[src/rtl/poly_tone_synth.sv]
// Polyphonic square-wave synthesiser: CHANNELS voices with programmable half-period
// and volume, summed into a registered mix word and converted to a 1-bit PDM stream.
module poly_tone_synth #(
  parameter  int CHANNELS = 4,
  parameter  int PERIOD_W = 12,
  parameter  int VOL_W    = 4,
  localparam int ADDR_W   = (CHANNELS > 1) ? $clog2(CHANNELS) : 1,
  localparam int MIX_W    = VOL_W + ADDR_W
) (
  input  logic                clk,
  input  logic                rst_n,
  input  logic                ena,
  input  logic                wr_en,
  input  logic [1:0]          wr_sel,
  input  logic [ADDR_W-1:0]   wr_addr,
  input  logic [PERIOD_W-1:0] wr_data,
  output logic [CHANNELS-1:0] chan_wave,
  output logic [MIX_W-1:0]    mix_out,
  output logic                pdm_out
);

  localparam logic [1:0] SEL_PERIOD = 2'b00;
  localparam logic [1:0] SEL_VOLUME = 2'b01;
  localparam logic [1:0] SEL_SYNC   = 2'b10;

  logic [PERIOD_W-1:0] period_q [CHANNELS];
  logic [PERIOD_W-1:0] period_d [CHANNELS];
  logic [VOL_W-1:0]    vol_q    [CHANNELS];
  logic [VOL_W-1:0]    vol_d    [CHANNELS];
  logic [PERIOD_W-1:0] cnt_q    [CHANNELS];
  logic [PERIOD_W-1:0] cnt_d    [CHANNELS];
  logic [CHANNELS-1:0] ph_q, ph_d;
  logic [CHANNELS-1:0] addr_hit;
  logic [MIX_W-1:0]    mix_q, mix_d;
  logic [MIX_W-1:0]    acc_q, acc_d;
  logic [MIX_W:0]      acc_sum;
  logic                pdm_q, pdm_d;

  always_comb begin
    addr_hit = '0;
    for (int i = 0; i < CHANNELS; i++) begin
      addr_hit[i] = wr_en && (wr_addr == ADDR_W'(i));
    end
  end

  always_comb begin
    period_d = period_q;
    vol_d    = vol_q;
    cnt_d    = cnt_q;
    ph_d     = ph_q;

    for (int i = 0; i < CHANNELS; i++) begin
      if (period_q[i] == '0) begin
        cnt_d[i] = '0;
        ph_d[i]  = 1'b0;
      end else if (ena) begin
        if (cnt_q[i] == period_q[i] - PERIOD_W'(1)) begin
          cnt_d[i] = '0;
          ph_d[i]  = ~ph_q[i];
        end else begin
          cnt_d[i] = cnt_q[i] + PERIOD_W'(1);
        end
      end

      // A period write restarts the count and suppresses any wrap toggle this cycle.
      if (addr_hit[i] && (wr_sel == SEL_PERIOD)) begin
        period_d[i] = wr_data;
        cnt_d[i]    = '0;
        ph_d[i]     = ph_q[i];
      end else if (addr_hit[i] && (wr_sel == SEL_VOLUME)) begin
        vol_d[i] = wr_data[VOL_W-1:0];
      end

      if (wr_en && (wr_sel == SEL_SYNC)) begin
        cnt_d[i] = '0;
        ph_d[i]  = 1'b0;
      end
    end
  end

  always_comb begin
    mix_d = '0;
    for (int i = 0; i < CHANNELS; i++) begin
      if (ph_q[i]) begin
        mix_d = mix_d + MIX_W'(vol_q[i]);
      end
    end
  end

  always_comb begin
    acc_sum = {1'b0, acc_q} + {1'b0, mix_q};
    acc_d   = acc_q;
    pdm_d   = 1'b0;
    if (ena) begin
      acc_d = acc_sum[MIX_W-1:0];
      pdm_d = acc_sum[MIX_W];
    end
  end

  always_ff @(posedge clk or negedge rst_n) begin
    if (!rst_n) begin
      for (int i = 0; i < CHANNELS; i++) begin
        period_q[i] <= '0;
        vol_q[i]    <= '0;
        cnt_q[i]    <= '0;
      end
      ph_q  <= '0;
      mix_q <= '0;
      acc_q <= '0;
      pdm_q <= 1'b0;
    end else begin
      period_q <= period_d;
      vol_q    <= vol_d;
      cnt_q    <= cnt_d;
      ph_q     <= ph_d;
      mix_q    <= mix_d;
      acc_q    <= acc_d;
      pdm_q    <= pdm_d;
    end
  end

  assign chan_wave = ph_q;
  assign mix_out   = mix_q;
  assign pdm_out   = pdm_q;

endmodule

[config.mk]
export PLATFORM = asap7
export DESIGN_NAME = poly_tone_synth
export DESIGN_NICKNAME = d
export VERILOG_FILES = /design/src/rtl/poly_tone_synth.sv
export SDC_FILE = /design/constraint.sdc
export NUM_CORES = 1
export LEC_CHECK = 0
export BUFFER_PORTS_ARGS = -buffer_cell BUFx2_ASAP7_75t_R
export CAP_MARGIN = 5
export CORE_MARGIN = 1
export CORE_UTILIZATION = 55
export CORNER = BC
export DETAILED_ROUTE_END_ITERATION = 6
export GPL_ROUTABILITY_DRIVEN = 0
export GPL_TIMING_DRIVEN = 0
export PLACE_DENSITY = 0.74
export SYNTH_ARGS = -nofsm -noshare
export SYNTH_HDL_FRONTEND = slang
export SYNTH_SLANG_ARGS = --single-unit
[constraint.sdc]
# times in ps, capacitances in fF
create_clock -name clk -period 380 [get_ports clk]
set_clock_uncertainty 10 [all_clocks]
set_input_delay 19 -clock clk [delete_from_list [all_inputs] [get_ports clk]]
set_output_delay 19 -clock clk [all_outputs]
set_load 2 [all_outputs]
[asap7_excerpts/config.mk]
# From asap7/config.mk (excerpt)
# The design's config.mk overrides what is set with ?=.
export DONT_USE_CELLS          = *x1p*_ASAP7* *xp*_ASAP7*
export DONT_USE_CELLS          += SDF* ICG*
export IO_PLACER_H             ?= M4
export IO_PLACER_V             ?= M5
export MIN_ROUTING_LAYER       ?= M2
export MIN_CLK_ROUTING_LAYER   ?= M4
export MAX_ROUTING_LAYER       ?= M7
[asap7_excerpts/tech.lef]
# From asap7/lef/asap7_tech_1x_201209.lef (excerpt)
LAYER M2
  TYPE ROUTING ;
  DIRECTION HORIZONTAL ;
  WIDTH 0.018 ;
  PITCH 0.045 0.036 ;
END M2
LAYER M3
  TYPE ROUTING ;
  DIRECTION VERTICAL ;
  PITCH 0.036 ;
  WIDTH 0.018 ;
END M3
LAYER M4
  TYPE ROUTING ;
  DIRECTION HORIZONTAL ;
  PITCH 0.048 ;
  WIDTH 0.024 ;
END M4
LAYER M5
  TYPE ROUTING ;
  DIRECTION VERTICAL ;
  PITCH 0.048 ;
  WIDTH 0.024 ;
END M5
LAYER M6
  TYPE ROUTING ;
  DIRECTION HORIZONTAL ;
  PITCH 0.064 ;
  WIDTH 0.032 ;
END M6
LAYER M7
  TYPE ROUTING ;
  DIRECTION VERTICAL ;
  PITCH 0.064 ;
  WIDTH 0.032 ;
  TYPE ROUTING ;
  DIRECTION VERTICAL ;
END M7
# From asap7/lef/asap7sc7p5t_28_R_1x_220121a.lef (excerpt)
SITE asap7sc7p5t
  CLASS CORE ;
  SIZE 0.054 BY 0.270 ;
END asap7sc7p5t
[asap7_excerpts/setRC.tcl]
# From asap7/setRC.tcl (excerpt)
# Resistance in kohm and capacitance in fF, per um of wire. Final timing uses extracted values instead.
set_layer_rc -layer M2 -resistance 4.62311E-02 -capacitance 1.84542E-01
set_layer_rc -layer M3 -resistance 3.63251E-02 -capacitance 1.53955E-01
set_layer_rc -layer M4 -resistance 2.03083E-02 -capacitance 1.89434E-01
set_layer_rc -layer M5 -resistance 1.93005E-02 -capacitance 1.71593E-01
set_layer_rc -layer M6 -resistance 1.18619E-02 -capacitance 1.76146E-01
set_layer_rc -layer M7 -resistance 1.25311E-02 -capacitance 1.47030E-01
set_wire_rc -signal -resistance 3.23151E-02 -capacitance 1.73323E-01
set_wire_rc -clock -resistance 5.13971E-02 -capacitance 1.44549E-01
[asap7_excerpts/cells.lib]
/* Parts of the Liberty data used for synthesis and timing (excerpt, values as in the source). It
   holds, for a selection of cell families, the type with the most total area after synthesis of the
   first run. Some cells of the worst setup path after layout of the first run are included. Delay
   tables are given for some arcs of that path. Further tables are examples, with their first few
   index points only. Units and nominal conditions, the same in each file, are given once. Other
   cells, attributes and tables are omitted. */
/* asap7/lib/NLDM/asap7sc7p5t_AO_RVT_FF_nldm_211120.lib.gz */
library (asap7sc7p5t_AO_RVT_FF_nldm_211120) {
  delay_model : table_lookup;
  capacitive_load_unit (1,ff);
  leakage_power_unit : "1pW";
  time_unit : "1ps";
  voltage_unit : "1V";
  input_threshold_pct_fall : 50;
  input_threshold_pct_rise : 50;
  nom_temperature : 0;
  nom_voltage : 0.77;
  output_threshold_pct_fall : 50;
  output_threshold_pct_rise : 50;
  slew_lower_threshold_pct_fall : 10;
  slew_lower_threshold_pct_rise : 10;
  slew_upper_threshold_pct_fall : 90;
  slew_upper_threshold_pct_rise : 90;
  operating_conditions (PVT_0P77V_0C) {
    process : 1;
    temperature : 0;
    voltage : 0.77;
  }
  cell (AO21x1_ASAP7_75t_R) {
    area : 0.08748;
    leakage_power () {
      value : 82.0151;
    }
    pin (Y) {
      direction : output;
      function : "(A1 * A2) + (B)";
      max_capacitance : 46.08;
    }
    pin (A1) {
      direction : input;
      capacitance : 0.620008;
    }
    pin (A2) {
      direction : input;
      capacitance : 0.634173;
    }
    pin (B) {
      direction : input;
      capacitance : 0.634463;
    }
  }
}
/* asap7/lib/NLDM/asap7sc7p5t_INVBUF_RVT_FF_nldm_220122.lib.gz */
library (asap7sc7p5t_INVBUF_RVT_FF_nldm_211120) {
  lu_table_template (delay_template_7x7_x1) {
    variable_1 : input_net_transition;
    variable_2 : total_output_net_capacitance;
  }
  cell (BUFx3_ASAP7_75t_R) {
    area : 0.08748;
    pin (Y) {
      direction : output;
      function : "A";
      max_capacitance : 92.16;
      timing () {
        related_pin : "A";
        timing_sense : positive_unate;
        timing_type : combinational;
        cell_fall (delay_template_7x7_x1) {
          index_1 ("5, 10, 20, 40, 80, 160, 320");
          index_2 ("1.44, 2.88, 5.76, 11.52, 23.04, 46.08, 92.16");
          values ( \
            "12.1753, 13.7857, 16.5021, 21.2998, 30.376, 48.2728, 83.9723", \
            "13.7892, 15.4008, 18.1104, 22.91, 31.9999, 49.9048, 85.5989", \
            "16.8735, 18.4813, 21.196, 26.0084, 35.091, 52.977, 88.6855", \
            "21.4569, 23.1935, 26.0286, 30.9357, 40.0614, 57.9568, 93.6266", \
            "27.9178, 29.7985, 32.795, 37.8172, 47.0131, 64.9496, 100.498", \
            "36.7644, 38.8452, 42.1467, 47.4446, 56.6964, 74.5096, 110.114", \
            "49.6091, 51.953, 55.6697, 61.3955, 71.0156, 88.8578, 124.479" \
          );
        }
      }
    }
    pin (A) {
      direction : input;
      capacitance : 0.693513;
    }
  }
}
/* asap7/lib/NLDM/asap7sc7p5t_SIMPLE_RVT_FF_nldm_211120.lib.gz */
library (asap7sc7p5t_SIMPLE_RVT_FF_nldm_250407) {
  lu_table_template (delay_template_7x7) {
    variable_1 : input_net_transition;
    variable_2 : total_output_net_capacitance;
  }
  power_lut_template (power_template_7x7) {
    variable_1 : input_transition_time;
    variable_2 : total_output_net_capacitance;
  }
  cell (NAND2x1_ASAP7_75t_R) {
    area : 0.08748;
    cell_leakage_power : 73.0228;
    leakage_power () {
      value : 73.0228;
    }
    pin (Y) {
      direction : output;
      function : "(!A) + (!B)";
      max_capacitance : 46.08;
    }
    pin (A) {
      direction : input;
      capacitance : 1.07898;
    }
    pin (B) {
      direction : input;
      capacitance : 1.08055;
    }
  }
  cell (NOR2x1_ASAP7_75t_R) {
    area : 0.08748;
    cell_leakage_power : 45.8729;
    leakage_power () {
      value : 45.8729;
    }
    pin (Y) {
      direction : output;
      function : "(!A * !B)";
      max_capacitance : 46.08;
    }
    pin (A) {
      direction : input;
      capacitance : 1.08944;
    }
    pin (B) {
      direction : input;
      capacitance : 1.10419;
    }
  }
  cell (XNOR2x2_ASAP7_75t_R) {
    area : 0.16038;
    cell_leakage_power : 154.365;
    leakage_power () {
      value : 154.365;
    }
    pin (Y) {
      direction : output;
      function : "(A * B) + (!A * !B)";
      max_capacitance : 92.16;
      timing () {
        related_pin : "A";
        timing_sense : non_unate;
        timing_type : combinational;
        cell_rise (delay_template_7x7) {
          index_1 ("5, 10, 20, 40, 80, 160, 320");
          index_2 ("1.44, 2.88, 5.76, 11.52, 23.04, 46.08, 92.16");
          values ( \
            "20.7353, 23.0027, 27.0735, 34.8093, 50.057, 80.4482, 141.163", \
            "21.8907, 24.1635, 28.2302, 35.9698, 51.2082, 81.6053, 142.325", \
            "23.9129, 26.1828, 30.26, 37.9975, 53.2424, 83.6396, 144.36", \
            "26.8231, 29.0927, 33.1683, 40.911, 56.1569, 86.5518, 147.274", \
            "31.0096, 33.2846, 37.3655, 45.1078, 60.3724, 90.7595, 151.457", \
            "37.1066, 39.3993, 43.4907, 51.2607, 66.5124, 96.9251, 157.647", \
            "45.9423, 48.2674, 52.3752, 60.1464, 75.4276, 105.762, 166.506" \
          );
        }
      }
      internal_power () {
        related_pin : "B";
        rise_power (power_template_7x7) {
          index_1 ("5, 10");
          index_2 ("1.44, 2.88");
          values ( \
            "1.28126, 1.30148", \
            "1.26902, 1.28803" \
          );
        }
      }
    }
    pin (A) {
      direction : input;
      capacitance : 1.08224;
    }
    pin (B) {
      direction : input;
      capacitance : 1.01434;
    }
  }
}
/* asap7/lib/NLDM/asap7sc7p5t_SEQ_RVT_FF_nldm_220123.lib */
library (asap7sc7p5t_SEQ_RVT_FF_nldm_220123) {
  power_lut_template (passive_power_template_7x1) {
    variable_1 : input_transition_time;
  }
  cell (DFFASRHQNx1_ASAP7_75t_R) {
    area : 0.37908;
    leakage_power () {
      value : 190.671;
    }
    pin (QN) {
      direction : output;
      function : "IQN";
      max_capacitance : 46.08;
    }
    pin (CLK) {
      direction : input;
      capacitance : 0.503152;
      internal_power () {
        when : "(!D * !RESETN * !SETN * !QN)";
        rise_power (passive_power_template_7x1) {
          index_1 ("5, 10");
          values ( \
            "0.3345, 0.32966" \
          );
        }
      }
    }
    pin (D) {
      direction : input;
      capacitance : 0.623429;
    }
    pin (RESETN) {
      direction : input;
      capacitance : 0.802909;
    }
    pin (SETN) {
      direction : input;
      capacitance : 1.16446;
    }
    ff (IQN,IQNN) {
      clear : "!SETN";
      clocked_on : "CLK";
      next_state : "!D";
      preset : "!RESETN";
    }
  }
}
## Word-level counts from Yosys, hierarchy flattened

Cells that the tools add are included.
Widths: inputs -> output; s select.

- Bits in registers: 129
- Input port bits: 20
- Output and inout port bits: 11
- Logic and storage cells: 136

- Add/sub/neg operators: 12
- Equal/unequal tests: 13
- Multiplexer cells: 45
- Bitwise logic cells: 8
- Reductions and logical operators: 39

Operator list:

| operator | count |
|---|---|
| $mux 12 | 20 |
| $add 12x1->12 const B | 4 |
| $eq 12x12->1 | 4 |
| $logic_not 12->1 | 4 |
| $sub 12x1->12 const B | 4 |
| $reduce_bool 3->1 | 8 |
| $mux 1 | 21 |
| $add 6x4->6 | 3 |
| $mux 6 | 3 |
| $reduce_bool 4->1 | 4 |
| $logic_and 1x1->1 | 13 |
| $reduce_and 3->1 | 4 |
| $ne 2x1->1 const B | 4 |
| $not 1->1 | 8 |
| $reduce_and 2->1 | 4 |
| $add 6x6->7 | 1 |
| $eq 2x2->1 const B | 3 |
| $eq 2x1->1 const B | 2 |
| $logic_not 2->1 | 2 |
| $mux 4 | 1 |

## Depth between registers and ports, before layout

Gate-level depths: netlist of the first run.

- Depth in word-level cells: 7
- Depth in mapped cells: 15
- Gate-level depth less buffers: 14

## Worst setup path before layout of the first run

Ideal clock, no wire load.

- Kind: register to register
- Start point: register ph_q[0], in the netlist chan_wave[0]
- End point: register mix_q[4], in the netlist mix_out[4]
- Library setup time: 14.7 ps
- Arrival time: 331.9 ps
- Data required time: 355.3 ps
- Slack: 23.5 ps
- Cell stages (with the launch flop): 16
- Path buffers: 1
- Path through: DFFASRHQNx1 -> BUFx2 -> OR3x1 -> INVx1 -> FAx1 -> NOR2x1 -> AO21x1 -> FAx1 -> INVx1 -> FAx1 -> FAx1 -> NOR2x1 -> AO21x1 -> FAx1 -> AND2x2 -> XNOR2x2

- Word-level cells in the longest chain between the ends: 7

Ends and longest elaborated chain:

| what | RTL line | source |
|---|---|---|
| start, declared | 32 | `logic [CHANNELS-1:0] ph_q, ph_d;` |
| start signal, assigned | 115 | `ph_q <= ph_d;` |
| $mux 4 (*) | 84 | `if (ph_q[i]) begin` |
| $add 6x4->6 | 85 | `mix_d = mix_d + MIX_W'(vol_q[i]);` |
| $mux 6 (*) | 84 |  |
| $add 6x4->6 | 85 |  |
| $mux 6 (*) | 84 |  |
| $add 6x4->6 | 85 |  |
| $mux 6 (*) | 84 |  |
| via mix_d[4] | 34 | `logic [MIX_W-1:0] mix_q, mix_d;` |
| end signal, assigned | 116 | `mix_q <= mix_d;` |
| end, declared | 34 |  |

Mark *: on every way through the listed nets, which the timed path passes. The rest lies on a longest branch.
A chain may end at the register's enable or synchronous reset.

## Final worst setup path of the first run

Same ends and word-level chain as after synthesis.

## Use of the excerpt's cells after synthesis of the first run

Instances and area:

| cell type | count | total area (µm²) |
|---|---|---|
| DFFASRHQNx1 | 129 | 48.901 |
| XNOR2x2 | 46 | 7.377 |
| AO21x1 | 60 | 5.249 |
| NOR2x1 | 59 | 5.161 |
| NAND2x1 | 54 | 4.724 |
| BUFx3 | 4 | 0.350 |
| other types (36) | 447 | 45.256 |
| total | 799 | 117.019 |

## Slew, load and delay along the final worst setup path of the first run

Loads are pin plus wire capacitance. Wire resistance can move a delay away from a plain table lookup.

- Kind: register to register
- Clock arrival at the launching flip-flop: 61.2 ps

Arcs:

| cell type | arc | edges | input wire delay (ps) | slew at the input (ps) | output load (fF) | cell delay (ps) | arrival at the output (ps) |
|---|---|---|---|---|---|---|---|
| DFFASRHQNx1 | CLK to QN | rise to fall | 0.0 | 11.4 | 1.02 | 40.0 | 101.2 |
| BUFx3 | A to Y | fall to fall | 0.1 | 16.2 | 5.87 | 19.7 | 121.1 |
| OR3x1 | C to Y | fall to fall | 0.8 | 13.9 | 0.74 | 21.4 | 143.3 |
| INVx1 | A to Y | fall to rise | 0.1 | 8.9 | 2.13 | 10.2 | 153.5 |
| FAx1 | A to CON | rise to fall | 0.1 | 15.2 | 0.73 | 13.4 | 167.0 |
| INVx1 | A to Y | fall to rise | 0.0 | 20.4 | 2.11 | 13.7 | 180.8 |
| FAx1 | A to CON | rise to fall | 0.1 | 17.7 | 1.71 | 18.0 | 198.9 |
| FAx1 | CON to SN | fall to rise | 0.0 | 27.6 | 1.22 | 16.9 | 215.8 |
| NOR2x1 | B to Y | rise to fall | 0.1 | 33.7 | 0.67 | 10.2 | 226.1 |
| AO21x2 | B to Y | fall to fall | 0.0 | 11.7 | 3.24 | 22.5 | 248.6 |
| FAx1 | B to CON | fall to rise | 0.5 | 13.2 | 2.48 | 26.5 | 275.6 |
| FAx1 | B to SN | rise to rise | 0.2 | 43.0 | 1.21 | 40.1 | 315.9 |
| NOR2x1 | B to Y | rise to fall | 0.1 | 35.4 | 0.70 | 10.5 | 326.5 |
| AO21x2 | B to Y | fall to fall | 0.1 | 11.5 | 3.18 | 22.5 | 349.1 |
| FAx1 | B to CON | fall to rise | 0.2 | 12.7 | 0.61 | 16.5 | 365.8 |
| AND2x2 | A to Y | rise to rise | 0.0 | 28.1 | 1.92 | 19.2 | 385.0 |
| XNOR2x2 | A to Y | rise to rise | 0.2 | 10.8 | 0.66 | 20.8 | 406.0 |

- Arrival time: 406.1 ps
- Data required time: 418.0 ps
- Slack: 11.9 ps

==> results of run 1 <==
-- per-stage QoR --
stage | std cells | hold slack (ps) | setup WS [ps] | cell area [sq um] | util (%)
3_5_place_dp | 1062 | 14.8 | 8.44 | 128 | 61.7
2_1_floorplan | 927 | -7.90 | 23.5 | 123 | -
4_1_cts | 1154 | 1.25 | 5.58 | 138 | 66.5
5_1_grt | 1157 | 1.66 | 0.587 | 139 | 66.7
3_3_place_gp | 1060 | 32.1 | 12.0 | 128 | 61.4
6_report | 1157 | 2.77 | 11.9 | 139 | 66.7
-- critical path: stages (launching register included) --
cell         delay [ps]
DFFASRHQNx1          40
BUFx3                20
OR3x1                21
INVx1                10
FAx1                 13
INVx1                14
FAx1                 35
NOR2x1               10
AO21x2               22
FAx1                 27
FAx1                 40
NOR2x1               10
AO21x2               22
FAx1                 17
AND2x2               19
XNOR2x2              21
-- metal layers --
metal  global-route usage [%]  share of wire (%)
M2                       23.6                 37
M3                       20.0                 51
M4                       2.66                 11
M5                       1.82                1.1
M6                          0                  0
M7                          0                  0
-- power by group --
group / internal [uW] / switching, uW / total (uW)
registers: 547 / 129 / 676
logic: 374 / 260 / 634
clock network: 377 / 215 / 592
total: 1300 / 605 / 1900
-- area by class of cell --
type,count,area [sq um]
Clock buffer,26,5.07
Tap cell,106,3.09
Tie cell,129,5.64
Clock inverter,6,0.467
Fill cell,1082,69.3
Multi-Input combinational cell,555,61.8
Buffer,41,3.18
Timing Repair Buffer,92,7.25
Sequential cell,129,48.9
Inverter,73,3.19
-- cells in the final DEF, fill, tap and decap left out, types with 5 or more instances in the layout --
cell	n
OR4x1	7
INVx1	73
OR3x1	36
AND5x1	5
OA211x2	11
TIEHIx1	129
AND4x1	21
BUFx10	16
AND2x2	35
NOR2x1	59
INVx3	5
AO21x1	57
AOI21x1	9
AND3x1	49
DFFASRHQNx1	129
FAx1	14
AOI211x1	5
XOR2x2	39
BUFx3	8
OR2x2	18
BUFx2	122
NAND2x1	54
OAI21x1	13
XNOR2x2	46
OA21x2	37
NOR3x1	11
-- final timing paths --
kind	from	to	slack, ps	depth (start not counted)
max reg2reg	chan_wave[0]$_DFFE_PN0P_	mix_out[4]$_DFF_PN0_	12	15
min reg2reg	vol_q[5]$_DFFE_PN0P_	vol_q[5]$_DFFE_PN0P_	39	2
min	wr_data[9]	period_q[21]$_DFFE_PN0P_	3	5
max	chan_wave[0]$_DFFE_PN0P_	mix_out[4]$_DFF_PN0_	12	15
max in group asynchronous	rst_n	period_q[14]$_DFFE_PN0P_	271	6
min in group asynchronous	rst_n	cnt_q[6]$_DFFE_PN0P_	4	5
-- registers in the layout, indices dropped and copies added, names as in the netlist --
register,cells
mix_out,6
period_q,48
vol_q,16
pdm_out,1
chan_wave,4
cnt_q,48
acc_q,6
-- logic make-up (layout without fill, tap and decap cells) --
kind of cell	after synthesis	after routing	synth area share [%]
fa+ha+maj	15	15	2.55
flops	129	129	41.8
xor+xnor	86	86	11.8
other cells	1	129	0.0374
simple gates	309	309	25.2
buf+inv	114	238	5.43
compound gates	145	145	13.2
-- repair_timing --
action / 4_1_cts / 5_1_grt
gates resized for setup: 0 / 4
hold endpoints to repair: 198 / 1
hold buffers: 60 / 1
setup buffers: 0 / 2
endpoints found under the setup margin: 0 / 3
==> results.json, run 1 <==
{
  "netlist_top_cells_count": "DFFASRHQNx1, INVx1, AO21x1",
  "synth_top_cell_by_area": "DFFASRHQNx1",
  "required_ps": 418,
  "routed_wl_mm": 2.20,
  "dp_hpwl_mm": 1.51,
  "grt_max_degree": 55,
  "drtIter0Drc": 157,
  "dr_wl_m3_mm": 1.11,
  "netlist_instances": 799,
  "finalSetupTns_ps": 0,
  "grt_usage_pct": 9.84,
  "fin_crit_sh_pct": 96.9,
  "yosys_most_used_dff": "DFFASRHQNx1",
  "power.density_nw_per_um2": 13700,
  "dieHeight_microns": 16.6,
  "routedWlPerCell_microns": 1.90,
  "num_io_pins": 31,
  "rsz0062_at_grt": "no",
  "syn_area_sq_um": 117,
  "vias": 7942,
  "synthArstFlopShare_pct": 100,
  "die_w_microns": 16.6,
  "detail-route-antenna-nets": 0,
  "cts_buffer_depth": 2,
  "layout-drive-gt1-share_pct": 34.9,
  "area_growth_pct": 18.4,
  "portBuffers": 27,
  "finalPower_uw": 1900,
  "dr.pass1.iters": 4,
  "hold_viol_final": 0,
  "nNetsFinal": 1072,
  "peakVddDrop_mv": 4.03,
  "start_kind": "register",
  "slew_headroom_pct": 68.2,
  "cts_htree_levels": 4,
  "p_leak_uw": 0.0755,
  "ys_ff_latch": 129,
  "overflow": 0,
  "clkSlewWorstSetupHoldPaths_ps": 11,
  "grt_pass1_wl_mm": 3.55,
  "clock_latency_ps": 65,
  "max_cap_violations": 0,
  "core_area_sq_um": 208,
  "endpoint_kind": "register",
  "synth_warnings": 1,
  "route.m4.wl_microns": 252,
  "cts_sinks": 129,
  "period_needed_ps": 368,
  "crit_fanout": 6,
  "vias_per_cell": 6.86,
  "worst_pin_slew_ps": 102,
  "min_path_type": "in2reg",
  "num_rows": 53,
  "root_buffer": "BUFx4",
  "numCtsBuffers": 17,
  "wl_m2_microns": 806,
  "synthTopCellsByArea": "DFFASRHQNx1, XNOR2x2, XOR2x2, AO21x1, NOR2x1",
  "finalSetupViolations": 0,
  "status": "finished clean",
  "tritoncts": "done",
  "synth_cell_types": 42,
  "diodes": 0,
  "grt_pass1_vias": 7286,
  "cp_data_arrival_time_ps": 406,
  "route.detailed.drc": 0,
  "critical_path_class": "reg2reg",
  "synth.most_common_cell": "DFFASRHQNx1",
  "dieArea_sq_um": 275,
  "yosysTopAreaCellShare_pct": 41.8,
  "syn_area_per_cell_sq_um": 0.146,
  "clock.fmax_ghz": 2.72,
  "report.final.slew_viol_count": 0,
  "yosysSeqAreaShare_pct": 41.8,
  "start_util_pct": 56.3
}
Note: power is estimated with default switching activity, not from simulation.
==> run 2, diff against run 1 <==
HOLD_SLACK_MARGIN = 15.0   (was default)
==> run 2 against run 1 <==
Register-to-register slack is essentially flat. Total power grew 0.37%. Flip-flop and latch count is the same. Clock-buffer cell count is the same. Wire length grew 2.6%. Critical path depth is the same. Largest cell class unchanged.
==> results.json, run 2 (synthesis results as in run 1) <==
{
  "numCtsBuffers": 17,
  "nNetsFinal": 1100,
  "start_util_pct": 56.3,
  "overflow": 0,
  "worst_pin_slew_ps": 94.9,
  "num_rows": 53,
  "cts_htree_levels": 4,
  "hold_viol_final": 0,
  "report.final.slew_viol_count": 0,
  "finalInstanceArea_sq_um": 141,
  "clock_latency_ps": 64,
  "root_buffer": "BUFx4",
  "final_common_cell": "BUFx2",
  "vias_per_cell": 6.87,
  "dp_cells": 1062,
  "dieArea_sq_um": 275,
  "layout-drive-gt1-share_pct": 36.6,
  "status": "finished clean",
  "num_io_pins": 31,
  "slowest_stage": "FAx1",
  "max_stage_delay_ps": 40,
  "dr.pass1.iters": 4,
  "p_leak_uw": 0.0768,
  "finalSetupTns_ps": 0,
  "rsz0062_at_grt": "no",
  "min_path_type": "in2reg",
  "max_cap_violations": 0,
  "area_growth_pct": 20.1,
  "endpoint_kind": "register",
  "cp_data_arrival_time_ps": 406,
  "critical_path_class": "reg2reg",
  "vias": 8142,
  "multi_input_area_sq_um": 61.8,
  "crit_fanout": 6,
  "cts_buffer_depth": 2,
  "diodes": 0,
  "routedWlPerCell_microns": 1.90,
  "clkSlewWorstSetupHoldPaths_ps": 11,
  "power.density_nw_per_um2": 13600,
  "detail-route-antenna-nets": 0,
  "grt_pass1_wl_mm": 3.65,
  "route.detailed.drc": 0,
  "period_needed_ps": 368,
  "fin_crit_sh_pct": 96.8,
  "top_regs": "cnt_q: 48 flops, period_q: 48 flops, vol_q: 16 flops",
  "clock.fmax_ghz": 2.72,
  "peakVddDrop_mv": 4.02,
  "layout_common_cells": "BUFx2, DFFASRHQNx1, TIEHIx1, INVx1, NOR2x1",
  "required_ps": 418,
  "core_area_sq_um": 208,
  "finalSetupViolations": 0,
  "register_area_sq_um": 48.9,
  "grt_pass1_vias": 7439,
  "placed_area_sq_um": 128,
  "portBuffers": 27,
  "crit_chain": "BUFx3 -> OR3x1 -> INVx1 -> FAx1 -> INVx1 -> FAx1 -> NOR2x1 -> AO21x2 -> FAx1 -> FAx1 -> NOR2x1 -> AO21x2 -> FAx1 -> AND2x2 -> XNOR2x2",
  "drtIter0Drc": 165,
  "final_cell_count_no_fill": 1185,
  "grt_usage_pct": 10.1,
  "crit_top_cell": "FAx1",
  "routed_wl_mm": 2.25,
  "start_kind": "register",
  "dieHeight_microns": 16.6,
  "die_w_microns": 16.6,
  "grt_max_degree": 55,
  "slew_headroom_pct": 70.3,
  "cts_sinks": 129,
  "tritoncts": "done",
  "nFillCells": 1060,
  "dp_hpwl_mm": 1.51
}
## run 2: cell types whose count changed in the layout (fill, tap and decap cells not counted), sizes merged
cell	delta
BUF	+28
## run 2: cell type report
type                       instances  area share, %
timing repair buffer             120           6.61
tie                              129           4.01
sequential                       129           34.8
clock inverter                     6          0.332
inverter                          73           2.27
tap                              106           2.20
buffer                            41           2.26
clock buffer                      26           3.61
multi-input combinational        555           43.9
## run 2: stage by stage
| step | power [uW] | worst slack (ps) | util [%] | hold WS [ps] |
|---|---|---|---|---|
| 4_1_cts | 1910 | 5.58 | 67.5 | 15.2 |
| 3_5_place_dp | 1290 | 8.44 | 61.7 | 14.8 |
| 5_1_grt | 1960 | 0.499 | 67.6 | 17.0 |
| 3_3_place_gp | 1280 | 12.0 | 61.4 | 32.1 |
| 2_1_floorplan | 1220 | 23.5 | - | -7.90 |
| 6_report | 1910 | 12.3 | 67.6 | 18.4 |
## run 2: final timing paths
kind	start	to	slack [ps]	cells past startpoint
max	chan_wave[0]$_DFFE_PN0P_	mix_out[4]$_DFF_PN0_	12	15
min	wr_sel[1]	vol_q[3]$_DFFE_PN0P_	18	6
max reg2reg	chan_wave[0]$_DFFE_PN0P_	mix_out[4]$_DFF_PN0_	12	15
min reg2reg	vol_q[5]$_DFFE_PN0P_	vol_q[5]$_DFFE_PN0P_	38	2
max in group asynchronous	rst_n	period_q[14]$_DFFE_PN0P_	256	8
min in group asynchronous	rst_n	period_q[5]$_DFFE_PN0P_	25	7
## run 2: power breakdown
part	switching [uW]	total, uW	internal [uW]
Clock	215	592	377
Sequential	129	676	547
Combinational	262	641	378
## run 2: metal layers
| metal | share of wire [%] | wire (microns) | GRT usage [%] | vias up |
|---|---|---|---|---|
| M7 | 0 | 0 | 0 | - |
| M6 | 0.13 | 3 | 0 | 0 |
| M5 | 1.3 | 30 | 2.01 | 2 |
| M4 | 10 | 235 | 2.45 | 30 |
| M3 | 52 | 1170 | 21.0 | 465 |
| M2 | 36 | 814 | 24.0 | 4605 |
| M1 | - | - | - | 3040 |
## run 2: timing repair
action | in CTS | in global routing
setup endpoints to repair | 0 | 3
endpoints found under the hold margin | 216 | 0
setup buffers | 0 | 2
hold buffers | 89 | 0
resized for setup | 0 | 4
## run 2: critical path: cells and delay by family, from the launching register on
family | cells | cell delay (ps)
AOI/OAI and AO/OA | 2 | 45
xor gates and xnor gates | 1 | 21
adders and majority gates | 5 | 131
buffers and inverters | 3 | 44
DFF | 1 | 40
and+or+nand+nor | 4 | 61
